===== src/rtl/demux_tdm_if.sv =====
// Stream bundle for the TDM demultiplexer: narrow per-slot input beats on
// one side, the reassembled wide frame on the other. The slave modport is
// the demultiplexer's view; master is the view of whatever feeds it beats
// and consumes its frames.
interface demux_tdm_if #(
    parameter int LANES = 4,
    parameter int WIDTH = 8
);
    logic                   in_valid;
    logic                   in_ready;
    logic [WIDTH-1:0]       in_data;
    logic                   in_sof;
    logic                   out_valid;
    logic                   out_ready;
    logic [LANES*WIDTH-1:0] out_data;

    modport master (
        output in_valid, in_data, in_sof, out_ready,
        input  in_ready, out_valid, out_data
    );

    modport slave (
        input  in_valid, in_data, in_sof, out_ready,
        output in_ready, out_valid, out_data
    );
endinterface


===== src/rtl/demux_tdm.sv =====
// Time-division demultiplexer. Beat k of each frame (slot 0 flagged by
// in_sof) lands in lane k; once all LANES slots are filled the frame is
// presented as one wide word and held until the consumer takes it.
// Optional macro DEMUX_TDM_ERRCNT_EN adds a saturating 8-bit err_count
// output that tallies sync_err pulses.
module demux_tdm #(
    parameter  int LANES = 4,
    parameter  int WIDTH = 8,
    localparam int SEL_W = (LANES > 1) ? $clog2(LANES) : 1
) (
    input  logic             clk,
    input  logic             rst_n,
    demux_tdm_if.slave       bus,
    output logic [SEL_W-1:0] slot,
    output logic             sync_err
`ifdef DEMUX_TDM_ERRCNT_EN
    ,
    output logic [7:0]       err_count
`endif
);

    typedef enum logic [1:0] {
        IDLE,
        FILL,
        HOLD
    } state_t;

    localparam logic [SEL_W-1:0] LAST_SLOT = SEL_W'(LANES - 1);

    state_t                 state;
    state_t                 state_next;
    logic                   accept;
    logic [SEL_W-1:0]       slot_next;
    logic [SEL_W-1:0]       wr_idx;
    logic                   lane_we;
    logic                   sync_err_next;
    logic [LANES*WIDTH-1:0] lane_q;

    assign accept = bus.in_valid && bus.in_ready;

    // State register; reset drops any partial or held frame.
    always_ff @(posedge clk or negedge rst_n) begin
        if (!rst_n) begin
            state <= IDLE;
        end else begin
            state <= state_next;
        end
    end

    // Next-state: a frame starts on sof, completes on the last slot, and
    // leaves HOLD only when the consumer takes it.
    always_comb begin
        state_next = state;
        case (state)
            IDLE: begin
                if (accept && bus.in_sof) begin
                    state_next = (LANES == 1) ? HOLD : FILL;
                end
            end
            FILL: begin
                if (accept && !bus.in_sof && (slot == LAST_SLOT)) begin
                    state_next = HOLD;
                end
            end
            HOLD: begin
                if (bus.out_ready) begin
                    state_next = IDLE;
                end
            end
            default: state_next = IDLE;
        endcase
    end

    // Outputs: accept beats outside HOLD, present the frame only in HOLD.
    always_comb begin
        bus.in_ready  = (state != HOLD);
        bus.out_valid = (state == HOLD);
        bus.out_data  = lane_q;
    end

    // Beat routing: pick the lane to write, the next slot index and whether
    // this beat breaks framing (stray non-sof in IDLE, early sof in FILL).
    always_comb begin
        slot_next     = slot;
        wr_idx        = '0;
        lane_we       = 1'b0;
        sync_err_next = 1'b0;
        if (accept) begin
            case (state)
                IDLE: begin
                    if (bus.in_sof) begin
                        lane_we   = 1'b1;
                        slot_next = (LANES == 1) ? '0 : SEL_W'(1);
                    end else begin
                        sync_err_next = 1'b1;
                    end
                end
                FILL: begin
                    lane_we = 1'b1;
                    if (bus.in_sof) begin
                        slot_next     = SEL_W'(1);
                        sync_err_next = 1'b1;
                    end else begin
                        wr_idx    = slot;
                        slot_next = (slot == LAST_SLOT) ? '0 : slot + SEL_W'(1);
                    end
                end
                default: ;
            endcase
        end
    end

    // Slot counter and the registered framing-error pulse.
    always_ff @(posedge clk or negedge rst_n) begin
        if (!rst_n) begin
            slot     <= '0;
            sync_err <= 1'b0;
        end else begin
            slot     <= slot_next;
            sync_err <= sync_err_next;
        end
    end

    // Lane storage; only accepted beats touch it, so it is stable in HOLD.
    always_ff @(posedge clk or negedge rst_n) begin
        if (!rst_n) begin
            lane_q <= '0;
        end else if (lane_we) begin
            lane_q[int'(wr_idx)*WIDTH +: WIDTH] <= bus.in_data;
        end
    end

`ifdef DEMUX_TDM_ERRCNT_EN
    // Saturating tally of sync_err pulses; sticks at 255 instead of wrapping.
    always_ff @(posedge clk or negedge rst_n) begin
        if (!rst_n) begin
            err_count <= 8'd0;
        end else if (sync_err && (err_count != 8'hFF)) begin
            err_count <= err_count + 8'd1;
        end
    end
`endif

endmodule


===== src/flat_wrapper.sv =====
// flat-port wrapper written by rule: the top's interface ports become plain ports
module demux_tdm_flat 
#(
    parameter  int LANES = 4,
    parameter  int WIDTH = 8,
    localparam int SEL_W = (LANES > 1) ? $clog2(LANES) : 1
)
  (clk, rst_n, slot, sync_err, bus_in_valid, bus_in_data, bus_in_sof, bus_out_ready, bus_in_ready, bus_out_valid, bus_out_data);
  demux_tdm_if #(.LANES(LANES), .WIDTH(WIDTH)) bus_i ();
  input  logic clk;
  input  logic rst_n;
  output logic [SEL_W-1:0] slot;
  output logic sync_err;
  input wire logic [$bits(bus_i.in_valid)-1:0] bus_in_valid;
  input wire logic [$bits(bus_i.in_data)-1:0] bus_in_data;
  input wire logic [$bits(bus_i.in_sof)-1:0] bus_in_sof;
  input wire logic [$bits(bus_i.out_ready)-1:0] bus_out_ready;
  output wire logic [$bits(bus_i.in_ready)-1:0] bus_in_ready;
  output wire logic [$bits(bus_i.out_valid)-1:0] bus_out_valid;
  output wire logic [$bits(bus_i.out_data)-1:0] bus_out_data;
  assign bus_i.in_valid = bus_in_valid;
  assign bus_i.in_data = bus_in_data;
  assign bus_i.in_sof = bus_in_sof;
  assign bus_i.out_ready = bus_out_ready;
  assign bus_in_ready = bus_i.in_ready;
  assign bus_out_valid = bus_i.out_valid;
  assign bus_out_data = bus_i.out_data;
  demux_tdm #(.LANES(LANES), .WIDTH(WIDTH)) u_core (.clk(clk), .rst_n(rst_n), .bus(bus_i), .slot(slot), .sync_err(sync_err));
endmodule

===== config.mk =====
export PLATFORM = asap7
export DESIGN_NAME = demux_tdm_flat
export DESIGN_NICKNAME = d
export VERILOG_FILES = /design/src/rtl/demux_tdm_if.sv /design/src/rtl/demux_tdm.sv /design/src/flat_wrapper.sv
export SDC_FILE = /design/constraint.sdc
export NUM_CORES = 1
export LEC_CHECK = 0
export ABC_AREA = 1
export BUFFER_PORTS_ARGS = -buffer_cell BUFx2_ASAP7_75t_R
export CAP_MARGIN = 40
export CELL_PAD_IN_SITES_DETAIL_PLACEMENT = 1
export CELL_PAD_IN_SITES_GLOBAL_PLACEMENT = 1
export CORE_ASPECT_RATIO = 0.8
export CORE_MARGIN = 2
export CORE_UTILIZATION = 48
export CORNER = TC
export DETAILED_ROUTE_END_ITERATION = 10
export HOLD_SLACK_MARGIN = 2.0
export PLACE_DENSITY_LB_ADDON = 0.1
export RECOVER_POWER = 25
export SYNTH_ARGS = -nofsm -noshare
export SYNTH_HDL_FRONTEND = slang
export SYNTH_SLANG_ARGS = --single-unit

===== constraint.sdc =====
# times in ps, capacitances in fF
create_clock -name clk -period 550 [get_ports clk]
set_clock_uncertainty 5 [all_clocks]
set_input_delay 82.5 -clock clk [delete_from_list [all_inputs] [get_ports clk]]
set_output_delay 82.5 -clock clk [all_outputs]
set_load 2 [all_outputs]

# After elaboration in Yosys (flattened, before gate mapping)
# Index checks and enable logic that the tools add are counted.
dict set report classes {
  add_sub_neg 2
  eq_ne 8
  shift 2
  muxes 18
  n_reduce_logical 9
}
# cell count
set op_table {}
lappend op_table {{5-bit negator with 33-bit output} 1}
lappend op_table {{8-bit by 33-bit variable shift with 32-bit output, first input constant} 1}
lappend op_table {{8-bit by 33-bit variable part select with 32-bit output} 1}
lappend op_table {{32-bit bitwise mux} 1}
lappend op_table {{2-bit two-way mux} 9}
lappend op_table {{2-bit != test, second input constant} 3}
lappend op_table {{2-bit case mux with 3 select lines} 1}
lappend op_table {{3-bit AND reduction} 2}
lappend op_table {{2-bit == test, second input constant} 2}
lappend op_table {{1-bit logical AND} 4}
lappend op_table {{1-bit two-way mux} 4}
lappend op_table {{2-bit by 1-bit != test with 1-bit output, second input constant} 2}
lappend op_table {{1-bit case mux with 2 select lines} 2}
lappend op_table {{2-bit case mux with 2 select lines} 1}
lappend op_table {{2-bit by 1-bit adder with 2-bit output, second input constant} 1}
lappend op_table {{2-bit by 1-bit == test with 1-bit output, second input constant} 1}
lappend op_table {{2-bit logical NOT} 1}
lappend op_table {{2-bit nonzero test} 1}
lappend op_table {{1-bit logical NOT} 1}
dict set report word_totals {
  reg_bits 37
  inputBits 13
  word_cells 43
}

# Logic depth before layout (Yosys ltp)
# Gate-level depths: netlist of run 1.
dict set report logic_depth {
  word_depth 6
  depth_mapped 7
}

# Least setup slack after synthesis of run 1
# No wires, ideal clock.
dict set report synth_timing {
  kind {reg2reg}
  from {register u_core.state[1]}
  to {register u_core.lane_q[17], in the netlist u_core.bus.out_data[17]}
  setup_ps 27.7
  arrival_ps 217.0
  t_required_ps 517.3
  slack_ps 300.3
  path_stages_with_launch 6
  path_buffers 0
  path_cell_list {DFFASRHQNx1 INVx3 NOR2x2 NAND3x2 NOR2x2 OAI21x1}
}
dict set report synth_via {
  elab_chain_len 6
  elab_cells_between_ends 12
}
# item line_no
set synth_lines {}
lappend synth_lines {{start, declared} demux_tdm.sv:30} ;# state_t state;
lappend synth_lines {{start signal, assigned} demux_tdm.sv:46} ;# state <= state_next;
lappend synth_lines {{2-bit by 1-bit == test with 1-bit output / 2-bit != test (equally long branches)} {demux_tdm.sv:89, demux_tdm.sv:76}}
lappend synth_lines {{2-bit two-way mux / 1-bit logical AND (equally long branches)} {demux_tdm.sv:89, demux_tdm.sv:39}}
lappend synth_lines {{2-bit two-way mux} demux_tdm.sv:88} ;# if (accept) begin
lappend synth_lines {{5-bit negator with 33-bit output} demux_tdm.sv:129} ;# lane_q[int'(wr_idx)*WIDTH +: WIDTH] <= bus.in_data;
lappend synth_lines {{8-bit by 33-bit variable part select with 32-bit output / 8-bit by 33-bit variable shift with 32-bit output (equally long branches)} demux_tdm.sv:129}
lappend synth_lines {{32-bit bitwise mux} demux_tdm.sv:129}
lappend synth_lines {{end signal, assigned by index} demux_tdm.sv:129}
lappend synth_lines {{end, declared} demux_tdm.sv:37} ;# logic [LANES*WIDTH-1:0] lane_q;
# Parallel ways exist; a longest one is shown, timed or not.
# A chain may end at the register's enable or synchronous reset.

# Worst setup path in the final report of run 1
dict set report layout_timing {
  from {register u_core.slot[1]}
  to {output port slot[1]}
}
# item line_no
set layout_lines {}
lappend layout_lines {{start, declared} demux_tdm.sv:14} ;# output logic [SEL_W-1:0] slot,
lappend layout_lines {{start signal, assigned} demux_tdm.sv:119} ;# slot <= slot_next;
lappend layout_lines {{end, declared} flat_wrapper.sv:12} ;# output logic [SEL_W-1:0] slot;
# No word-level cell between the ends.

==> metrics.md, run 1 <==
| Metric | Value |
|---|---|
| Outcome | complete, no violations |
| Synthesized instance count | slightly below 200 |
| Top cell type's share of synthesized area | between 40 and 50% |
| Max-slew headroom | 49.9% |
| Via density | between 5 and 6 |
| Maximum root-to-sink buffer count | 2 |
| Gr usage total | 5.69% |
| Static Leak | 24.5 nW |
| Worst skew pair latency | 52 ps |
| FF/Latch Area | around 14 µm² |
| Std-Cell Core Area | roughly 63 µm² |
| DR DRC count | 0 |
| Mean Syn Cell Area | between 0.15 and 0.2 µm² |
| Fraction of layout cells with a size suffix above 1 | a little under a third |
| Pwr Density | 10500 mW/mm² |
| Final cell count without fillers | around 340 |
| Crit Path Class | flip-flop to primary output |
| Initial core utilization | between 40% and 50% |
| H-Tree Depth | 2 |
| # rows | 26 |
| GRT Residual Overflow | 0 |
| Pre-Repair DR Iteration Count | 2 |
| Final worst path period share | 62.0% |
| CTS tree | built |
| Final core occ | between 60 and 70% |
| Area growth syn-to-layout | 21.3% |
| Synthesized area | between 30 and 40 µm² |
| Fmax | approximately 2.9 GHz |
| CTS Buf Count | 5 |
| Nets | about 300 |
| R2R setup slack | about 230 ps |
| Die Ht | roughly 11 µm |
| Clk slew on worst S/H paths | 34 ps |
| Area of the multi-input gates | 14.1 µm² |
| Setup violations, final | 0 |
| Post-CTS sizing | 0 |
| Antenna Cells | 0 |
| Crit end category | primary output |
| Fillers | 485 |
| RSZ-0062 raised after global routing | no |
| Worst Hold Class | input port to async pin |
| Worst Path Arrival | 253 ps |
| Critical Path RT | between 400 and 500 ps |
| Seq/Total Area, Yosys | 45.2% |
| Post-placement cell count | 331 |
| Slowest CP cell | DFFASRHQNx1 |
| Top cells by area, synth | DFFASRHQNx1, OAI21x1, NAND3x1 |
| WHS | 46.7 ps |
| Final min period | about 340 ps |
| Critical path peak fanout | 11 |
| Clock tree root buffer cell | BUFx2 |
| Critical-path cell list | INVx5 > BUFx2 |
| Clk sink count | 37 |
| Initial detailed-routing violation count | between 50 and 60 |
| Post-CTS Hold Buffers | 0 |
| DR WL/cell | 1.87 µm |
| Detail Placement HPWL | 507 µm |
| Routed WL | between 600 and 700 µm |
| First-pass GRT wire length | 1.04 mm |
| Worst R2R End | u_core.bus.out_data[16] |
| Fin. Hold Viols | 0 |
| Routed vias | ~2000 |
| Final worst slack | about 210 ps |
| Max-cap viol count | 0 |
| CP Launch Type | flip-flop |
| DIE WIDTH | about 13 µm |
| Vias in the first global route | around 2000 |
| Peak supply drop | between 2000 and 2500 µV |
| Largest area contributor in the netlist | DFFASRHQNx1 |
| FF+latch count, synth | 37 |
| I/O Pins | 50 |
| DP Worst Slack | around 240 ps |
| YS warnings | 1 |
| Reg2reg start | u_core.slot[1] |
| Async SR Flop Fraction | between 90% and 100% |
| Top FF cell, synth | DFFASRHQNx1 |
| Synth cell types | 24 |
| Final Max Tran Viols | 0 |
| Die area | 145 µm² |
| Post-DRT Antenna Nets | 0 |
| Port bufs | 49 |
| Setup TNS | 0 ps |
| Gpl congestion | around 0.54 |
| Worst reg2reg path depth | 5 |
| Worst-margin pin slew | between 150 and 200 ps |
| Largest net degree at the start of global routing | 38 |
| Postcts setup bufs | 0 |
| Critical path's largest stage delay | 125 ps |
## power breakdown
group	internal [mW]	switching [mW]
Combinational	0.0727	0.106
Sequential	0.131	0.0331
Clock	0.0262	0.0258
## worst max path at each step
stage | slack (ps) | depth (start not counted) | to | startpoint
global route | 196 | 2 | slot[1] | u_core.slot[1]
global placement | 242 | 5 | u_core.bus.out_data[16] | u_core.slot[1]
finish | 209 | 2 | slot[1] | u_core.slot[1]
floorplan | 300 | 5 | u_core.bus.out_data[17] | u_core.state[1]
detailed placement | 237 | 5 | u_core.bus.out_data[16] | u_core.slot[1]
CTS | 205 | 2 | slot[1] | u_core.slot[1]
## Yosys cell counts, types with 2 or more instances
cell type	instances
AOI21x1	2
NAND2x1	29
NOR2x1	2
NOR2x2	9
INVx5	2
AND2x2	2
NAND3x1	21
AO21x1	3
INVx1	35
OA21x2	2
DFFASRHQNx1	37
BUFx12f	2
NAND2x2	9
BUFx6f	2
OAI21x1	32
INVx2	2
## flip-flops by register name (all words and copies together), names as in the netlist
| signal | flops |
|---|---|
| u_core.sync_err | 1 |
| u_core.state | 2 |
| u_core.bus.out_data | 32 |
| u_core.slot | 2 |
## metrics by stage
stage	power, mW	area, µm²
after CTS	0.401	37.6
final	0.395	37.6
after detailed placement	0.351	36.8
after floorplan	0.296	32.6
after global placement	0.347	36.8
after global routing	0.414	37.6
## kinds of logic after synthesis
| logic type | Yosys count | share of synthesized area [%] |
|---|---|---|
| AND/OR/NAND/NOR | 75 | 30.3 |
| buffers and inverters | 45 | 9.13 |
| AO/OA/AOI/OAI | 40 | 14.6 |
| flip-flops | 37 | 45.2 |
| XOR/XNOR | 1 | 0.517 |
| other | 1 | 0.141 |
## layout by cell type (no fill, tap or decap)
master       count
INVx3            1
DFFASRHQNx1     37
INVx1           35
AND2x4           1
AOI21x1          2
NAND2x1         29
NAND3x1         21
NAND3x2          1
OA21x2           2
NOR2x2           9
AO21x2           1
BUFx2           55
INVx2            2
TIEHIx1         37
OAI21x1         32
BUFx10           2
NOR2x1           2
NAND2x2          9
AND2x2           2
AO21x1           3
XNOR2x2          1
INVx5            2
OR3x1            1
## final cells by class
class / count / share of cell area (%)
multi-input cells: 116 / 37.5
inverters: 40 / 5.12
well taps: 52 / 4.03
flip-flops and latches: 37 / 37.3
repair buffers: 49 / 9.50
clock buffers: 8 / 2.25
tie cells: 37 / 4.30
## per-layer routing
metal | routed length [µm] | GRT usage, % | part of all wire (%)
M7 | 0 | 0 | 0
M6 | 0 | 0 | 0
M5 | 35 | 2.25 | 5.5
M4 | 70 | 2.60 | 11
M3 | 295 | 10.7 | 46
M2 | 234 | 12.4 | 37
## worst max-delay path, delay by kind of cell, from the launching register on
family                 cells  cell delay (ps)
flip-flops                 1              125
buffers and inverters      2               72
No activity file was read; power rests on OpenSTA's default activity.
==> run 2: changes to the inputs <==
ABC_AREA = 0   (was 1)
CORE_UTILIZATION = 38   (was 48)
clock period = 300 ps   (was 550 ps; I/O delays follow)
==> run 2 against run 1 <==
  * Setup slack got worse by 190 ps
  * Non-clock buffer count increased by 4
  * Worst hold slack lost 41 ps
  * Flip-flop and latch count did not move
  * Count of clock-buffer cells in the layout is the same
  * Global-route usage is 0.72 points lower
  * Critical path depth up 2
  * Clock power grew 84%
  * Register-to-register slack got worse by 180 ps
  * Combinational power grew 60%
  * Critical path type unchanged
  * Largest cell class is now sequential cells
  * Highest routed layer unchanged
==> metrics.md, run 2 <==
| Metric | Value |
|---|---|
| Adder-cell share of the synthesized area | 0% (unchanged) |
| Max reg flops | 32 (unchanged) |
| Crit end category | primary output (unchanged) |
| Initial core utilization | 39.2% (was 49.6%) |
| Die Ht | 11.5 µm (was 11.2 µm) |
| Worst Path Arrival | 236 ps (was 253 ps) |
| Pre-Repair DR Iteration Count | 2 (unchanged) |
| Final cell count without fillers | 316 (was 339) |
| Largest net degree at the start of global routing | 38 (unchanged) |
| Startpoint of the worst hold path | bus_out_ready |
| Std-Cell Core Area | 67.3 µm² (was 62.5 µm²) |
| Post-synthesis xor/xnor area fraction | 0.608% (was 0.517%) |
| Clk sink count | 37 (unchanged) |
| Synth cell types | 29 (was 24) |
| Synthesized instance count | 179 (was 199) |
| CTS Buf Count | 5 (unchanged) |
| Worst R2R End | u_core.bus.out_data[29] (was u_core.bus.out_data[16]) |
| Most frequent cell after synthesis | DFFASRHQNx1 (unchanged) |
| Peak supply drop | 3760 µV (was 2150 µV) |
| Compound-Gate Fraction of Synth Area | 15.8% (was 14.6%) |
| Via density | 6.12 (was 5.90) |
| Clock tree root buffer cell | BUFx2 (unchanged) |
| M4 wire length | 53 µm (was 70 µm) |
| R2R setup slack | 55 ps (was 234 ps) |
| Die area | 152 µm² (was 145 µm²) |
| Vias in the first global route | 1786 (was 1979) |
| CP Launch Type | flip-flop (unchanged) |
| Area growth syn-to-layout | 24.7% (was 21.3%) |
| Setup violations, final | 0 (unchanged) |
| Async SR Flop Fraction | 100% (unchanged) |
| FF+latch count, synth | 37 (unchanged) |
| Setup crit start | u_core.state[0] (was u_core.slot[1]) |
| Fin. Hold Viols | 0 (unchanged) |
| Max-slew headroom | 48.2% (was 49.9%) |
| Fmax | ~3.5 GHz |
| DR WL/cell | 1.98 µm (was 1.87 µm) |
| I/O Pins | 50 (unchanged) |
| Most frequent cells in the layout | BUFx2, DFFASRHQNx1, TIEHIx1 (unchanged) |
| Top cells by area, synth | DFFASRHQNx1, INVx1, AO21x1 (was DFFASRHQNx1, OAI21x1, NAND3x1) |
| Simple-gate portion of the synthesized area | 18.5% (was 30.3%) |
| Worst hold path endpoint | u_core.state[1] |
| Post-placement cell count | 307 (was 331) |
| Post-DRT Antenna Nets | 0 (unchanged) |
| YS warnings | 1 (unchanged) |
| Critical path peak fanout | 8 (was 11) |
| Most frequent cells after synthesis | DFFASRHQNx1, INVx1, AO21x1, AND3x1, NOR2x1 (was DFFASRHQNx1, INVx1, OAI21x1, NAND2x1, NAND3x1) |
| Gpl congestion | 0.536 (was 0.543) |
| H-Tree Depth | 2 (unchanged) |
| Outcome | complete, no violations (unchanged) |
| # rows | 27 (was 26) |
| Worst skew pair latency | 54 ps (was 52 ps) |
| Crit Path Class | flip-flop to primary output (unchanged) |
| Routed vias | 1933 (was 1999) |
| Final worst path period share | around 95% |
| DRT M2 WL | 237 µm (was 234 µm) |
| CTS tree | built (unchanged) |
| First-pass GRT wire length | 966 µm (was 1.04 mm) |
| Initial detailed-routing violation count | 54 (was 53) |
| Worst hold path cell count | 3 |
| Most common cell after layout, fill and taps aside | BUFx2 (unchanged) |
| Routed WL | 625 µm (was 635 µm) |
| Final Max Tran Viols | 0 (unchanged) |
| DIE WIDTH | 13.3 µm (was 13.0 µm) |
| Design Area, Final | 32.9 µm² (was 37.6 µm²) |
| Pwr Density | 19400 mW/mm² (was 10500 mW/mm²) |
| Clk slew on worst S/H paths | 35 ps (was 34 ps) |
| Port bufs | 49 (unchanged) |
| Final Power | 638 µW (was 395 µW) |
| Worst-margin pin slew | 166 ps (was 160 ps) |
| Critical Path RT | 250 ps (was 463 ps) |
| Detail Placement HPWL | 476 µm (was 507 µm) |
| RSZ-0062 raised after global routing | no (unchanged) |
| Largest area contributor in the netlist | DFFASRHQNx1 (unchanged) |
| DP Area | 32.0 µm² (was 36.8 µm²) |
| Final min period | 286 ps |
| Static Leak | 20.3 nW (was 24.5 nW) |
| Maximum root-to-sink buffer count | 2 (unchanged) |
| Antenna Cells | 0 (unchanged) |
| Gr usage total | 4.97% (was 5.69%) |
| GRT Residual Overflow | 0 (unchanged) |
| Worst Hold Class | input port to flip-flop (was input port to async pin) |
| Max-cap viol count | 0 (unchanged) |
| Routed wl M3 | 297 µm (was 295 µm) |
| Largest family of logic cells by synthesized area | simple AND/OR/NAND/NOR gates (unchanged) |
| Seq/Total Area, Yosys | 53.2% (was 45.2%) |
| Mean Syn Cell Area | 0.147 µm² (was 0.156 µm²) |
| Top cell type's share of synthesized area | 53.2% (was 45.2%) |
| Nets | 274 (was 299) |
| Synthesized area | 26.4 µm² (was 31.0 µm²) |
| Worst reg2reg path depth | 3 (was 5) |
| Setup TNS | 0 ps (unchanged) |
| Top FF cell, synth | DFFASRHQNx1 (unchanged) |
| Reg2reg start | u_core.state[0] (was u_core.slot[1]) |
| Final core occ | 48.9% (was 60.1%) |
| DR DRC count | 0 (unchanged) |
| Fraction of layout cells with a size suffix above 1 | 30.9% (was 30.7%) |
run 2: cell types whose count changed in the layout (fill, tap and decap cells not counted), sizes merged, moves of 2 or more:
cell   previous run  this run
NAND2            38         3
INV              40        38
AND4              0         8
BUF              57        61
AO21              4        23
OAI21            32         2
AOI22             0         2
NAND3            22         0
AO32              0         8
AND5              0         8
OR4               0         2
AND3              0        10
OR2               0         2
run 2: layout make-up:
cell class              count  area [µm²]
fillers                   473        34.4
multi-input cells          89        9.20
inverters                  38        1.72
well taps                  54        1.57
flip-flops and latches     37        14.0
tie cells                  37        1.62
clock buffers               8       0.846
repair buffers             53        3.91
run 2: report_power, final:
part           total, mW  internal (mW)  switching (mW)
clock network     0.0959         0.0479          0.0480
logic              0.287          0.130           0.157
registers          0.256          0.218          0.0379
total              0.638          0.396           0.243
run 2: how the worst max path moves through the flow:
stage                     cells after the start                 endpoint  slack [ps]
final                                         4            bus_out_valid          14
after global routing                          4            bus_out_valid           3
after CTS                                     4            bus_out_valid          13
after detailed placement                      3  u_core.bus.out_data[29]          58
after global placement                        3  u_core.bus.out_data[24]          62
after floorplan                               4  u_core.bus.out_data[19]          91
run 2: kinds of logic after synthesis:
logic type | after synthesis
compound gates | 39
xor+xnor | 1
buf+inv | 52
flops | 37
other cells | 1
simple gates | 49
run 2: routing by layer:
metal | up-vias | global-route usage (%) | part of all wire (%)
M6 | 0 | 0 | 0
M1 | 726 | - | -
M2 | 1057 | 10.4 | 38
M3 | 113 | 9.29 | 48
M5 | 0 | 2.34 | 5.9
M7 | - | 0 | 0
M4 | 37 | 2.37 | 8.5
run 2: worst max-delay path, cell delays in order, from the launching register on:
cell         delay, ps
DFFASRHQNx1         96
INVx1               24
OR2x2               30
INVx1                9
BUFx2               22
run 2: repair_timing:
item / in CTS / in global routing
hold buffers: 1 / 0
setup buffers: 0 / 0
endpoints found under the hold margin: 1 / 0
resized for setup: 0 / 0
setup endpoints to repair: 0 / 0
run 2: metrics by stage:
step / setup WS, ps / hold WS [ps]
2_1_floorplan: 91.3 / 18.8
3_3_place_gp: 61.7 / 53.7
3_5_place_dp: 58.5 / 54.3
4_1_cts: 12.9 / 3.86
5_1_grt: 2.97 / 4.19
6_report: 14.3 / 5.83
==> run 3: changes to the inputs <==
PLACE_DENSITY = 0.82   (was not set)
PLACE_DENSITY_LB_ADDON = not set   (was 0.1)
==> run 3 against run 2 <==
  * Via count increased by 5.4%
  * Critical path type unchanged
  * Non-clock buffer count increased by 1
  * Die area unchanged
  * Count of clock-buffer cells in the layout decreased by 2
  * Combinational power increased by 3%
  * Flip-flop and latch count unchanged
  * Global-route usage increased by 0.23 points
  * Setup slack improved by 23 ps
  * Core utilization decreased by 0.087 points
  * Clock power decreased by 12%
  * Power decreased by 0.93%
  * Design area decreased by 0.18%
==> metrics.md, run 3 (same netlist as run 2, synthesis figures left out) <==
| Metric | Value |
|---|---|
| Outcome | complete, no violations (unchanged) |
| Critical Path RT | 250 ps (about the same) |
| R2R setup slack | 52 ps (was 55 ps) |
| Critical path peak fanout | 5 (was 8) |
| CP Launch Type | flip-flop (unchanged) |
| Gr usage total | 5.21% (was 4.97%) |
| Critical path's largest stage delay | 69 ps (was 96 ps) |
| Max-slew headroom | 45.5% (was 48.2%) |
| CTS tree | built (unchanged) |
| Routed vias | 2038 (was 1933) |
| Antenna Cells | 0 (unchanged) |
| Fmax | 3.80 GHz (was 3.50 GHz) |
| I/O Pins | 50 (unchanged) |
| Max-cap viol count | 0 (unchanged) |
| Die area | 152 µm² (unchanged) |
| Detail Placement HPWL | 489 µm (was 476 µm) |
| Maximum root-to-sink buffer count | 2 (unchanged) |
| Vias in the first global route | 1918 (was 1786) |
| Fillers | 476 (was 473) |
| Port bufs | 49 (unchanged) |
| Worst-margin pin slew | 174 ps (was 166 ps) |
| H-Tree Depth | 2 (unchanged) |
| Std-Cell Core Area | 67.3 µm² (unchanged) |
| Static Leak | 20.1 nW (was 20.3 nW) |
| Crit path top cell by count | INVx1 (unchanged) |
| Pwr Density | 19300 mW/mm² (was 19400 mW/mm²) |
| First-pass GRT wire length | 1.03 mm (was 966 µm) |
| Die Ht | 11.5 µm (unchanged) |
| Worst skew pair latency | 54 ps (about the same) |
| Via density | 6.43 (was 6.12) |
| Critical-path cell list | INVx1 > OR2x2 > INVx1 > BUFx2 (unchanged) |
| Routing usage on M4 | 2.47% (was 2.37%) |
| Clk slew on worst S/H paths | 38 ps (was 35 ps) |
| DR WL/cell | 2.06 µm (was 1.98 µm) |
| # rows | 27 (unchanged) |
| Gpl congestion | 0.535 (was 0.536) |
| Crit end category | primary output (unchanged) |
| GRT Residual Overflow | 0 (unchanged) |
| Peak supply drop | 4020 µV (was 3760 µV) |
| Area of the multi-input gates | 9.20 µm² (unchanged) |
| Area growth syn-to-layout | 24.5% (was 24.7%) |
| Clock tree root buffer cell | BUFx2 (unchanged) |
| Fin. Hold Viols | 0 (unchanged) |
| Fraction of layout cells with a size suffix above 1 | 31.2% (was 30.9%) |
| Grt M3 use | 10.0% (was 9.29%) |
| Most frequent cells in the layout | BUFx2, DFFASRHQNx1, TIEHIx1 (unchanged) |
| Crit Path Class | flip-flop to primary output (unchanged) |
| GR peak layer | M2 (unchanged) |
| Worst Path Arrival | 213 ps (was 236 ps) |
| Pre-Repair DR Iteration Count | 4 (was 2) |
| Routed WL | 653 µm (was 625 µm) |
| Initial detailed-routing violation count | 44 (was 54) |
| CTS Buf Count | 5 (unchanged) |
| Slowest CP cell | DFFASRHQNx1 (unchanged) |
| DR DRC count | 0 (unchanged) |
| Max reg flops | 32 (unchanged) |
| Final Max Tran Viols | 0 (unchanged) |
| Initial core utilization | 39.2% (unchanged) |
| Final min period | 263 ps (was 286 ps) |
| GR Util M2 | 11.3% (was 10.4%) |
| Final worst path period share | 87.7% (was 95.2%) |
| Nets | 275 (was 274) |
| RSZ-0062 raised after global routing | no (unchanged) |
| DIE WIDTH | 13.3 µm (unchanged) |
| FF/Latch Area | 14.0 µm² (unchanged) |
| Setup violations, final | 0 (unchanged) |
| Most common cell after layout, fill and taps aside | BUFx2 (unchanged) |
| Worst Hold Class | input port to async pin (was input port to flip-flop) |
| Final core occ | 48.8% (was 48.9%) |
| Setup TNS | 0 ps (unchanged) |
| Largest net degree at the start of global routing | 38 (unchanged) |
| Post-DRT Antenna Nets | 0 (unchanged) |
| Clk sink count | 37 (unchanged) |
| Final Power | 632 µW (was 638 µW) |
run 3: area by class of cell:
class                   count  share of cell area (%)
tie cells                  37                    4.93
multi-input cells          89                    28.0
clock inverters             2                   0.444
clock buffers               6                    1.73
repair buffers             54                    12.1
inverters                  38                    5.24
flip-flops and latches     37                    42.7
well taps                  54                    4.80
run 3: repair_timing:
action                                  4_1_cts  5_1_grt
gates resized for setup                       0        0
hold buffers                                  1        1
endpoints found under the setup margin        1        0
endpoints found under the hold margin         1        1
setup buffers                                 1        0
run 3: routing by layer:
metal,vias to the layer above,wire [µm]
M1,728,-
M2,1139,238
M3,140,310
M4,31,76
M5,0,27
M6,0,0
M7,-,0
run 3: path summary, 6_finish.rpt:
path / startpoint / to / cells after the start
worst max-delay path: u_core.state[0] / bus_out_valid / 4
worst min-delay path: rst_n / u_core.bus.out_data[12] / 1
worst max register to register: u_core.slot[0] / u_core.bus.out_data[12] / 3
worst min register to register: u_core.bus.out_data[19] / u_core.bus.out_data[19] / 1
max in group asynchronous: rst_n / u_core.state[0] / 1
min in group clk: bus_in_data[0] / u_core.bus.out_data[0] / 2
run 3: power breakdown:
group	total [mW]	internal, mW	leakage, nW	switching [mW]
Sequential	0.252	0.218	6.16	0.0349
Clock	0.0846	0.0337	0.801	0.0510
Combinational	0.295	0.131	13.1	0.165
Total	0.632	0.382	20.1	0.250
run 3: worst max-delay path: cells and delay by family (launching register included):
family                 cells  cell delay, ps
buffers and inverters      3              58
DFF                        1              69
and+or+nand+nor            1              31
run 3: stage by stage:
step	area, µm²	hold slack, ps	worst slack [ps]	instances
final	32.8	6.88	37.0	317
after global routing	32.8	5.78	26.8	317
after CTS	32.8	2.34	36.7	316
after detailed placement	31.9	53.1	52.5	306
after global placement	31.9	53.4	56.2	306
after floorplan	27.9	18.8	91.3	215
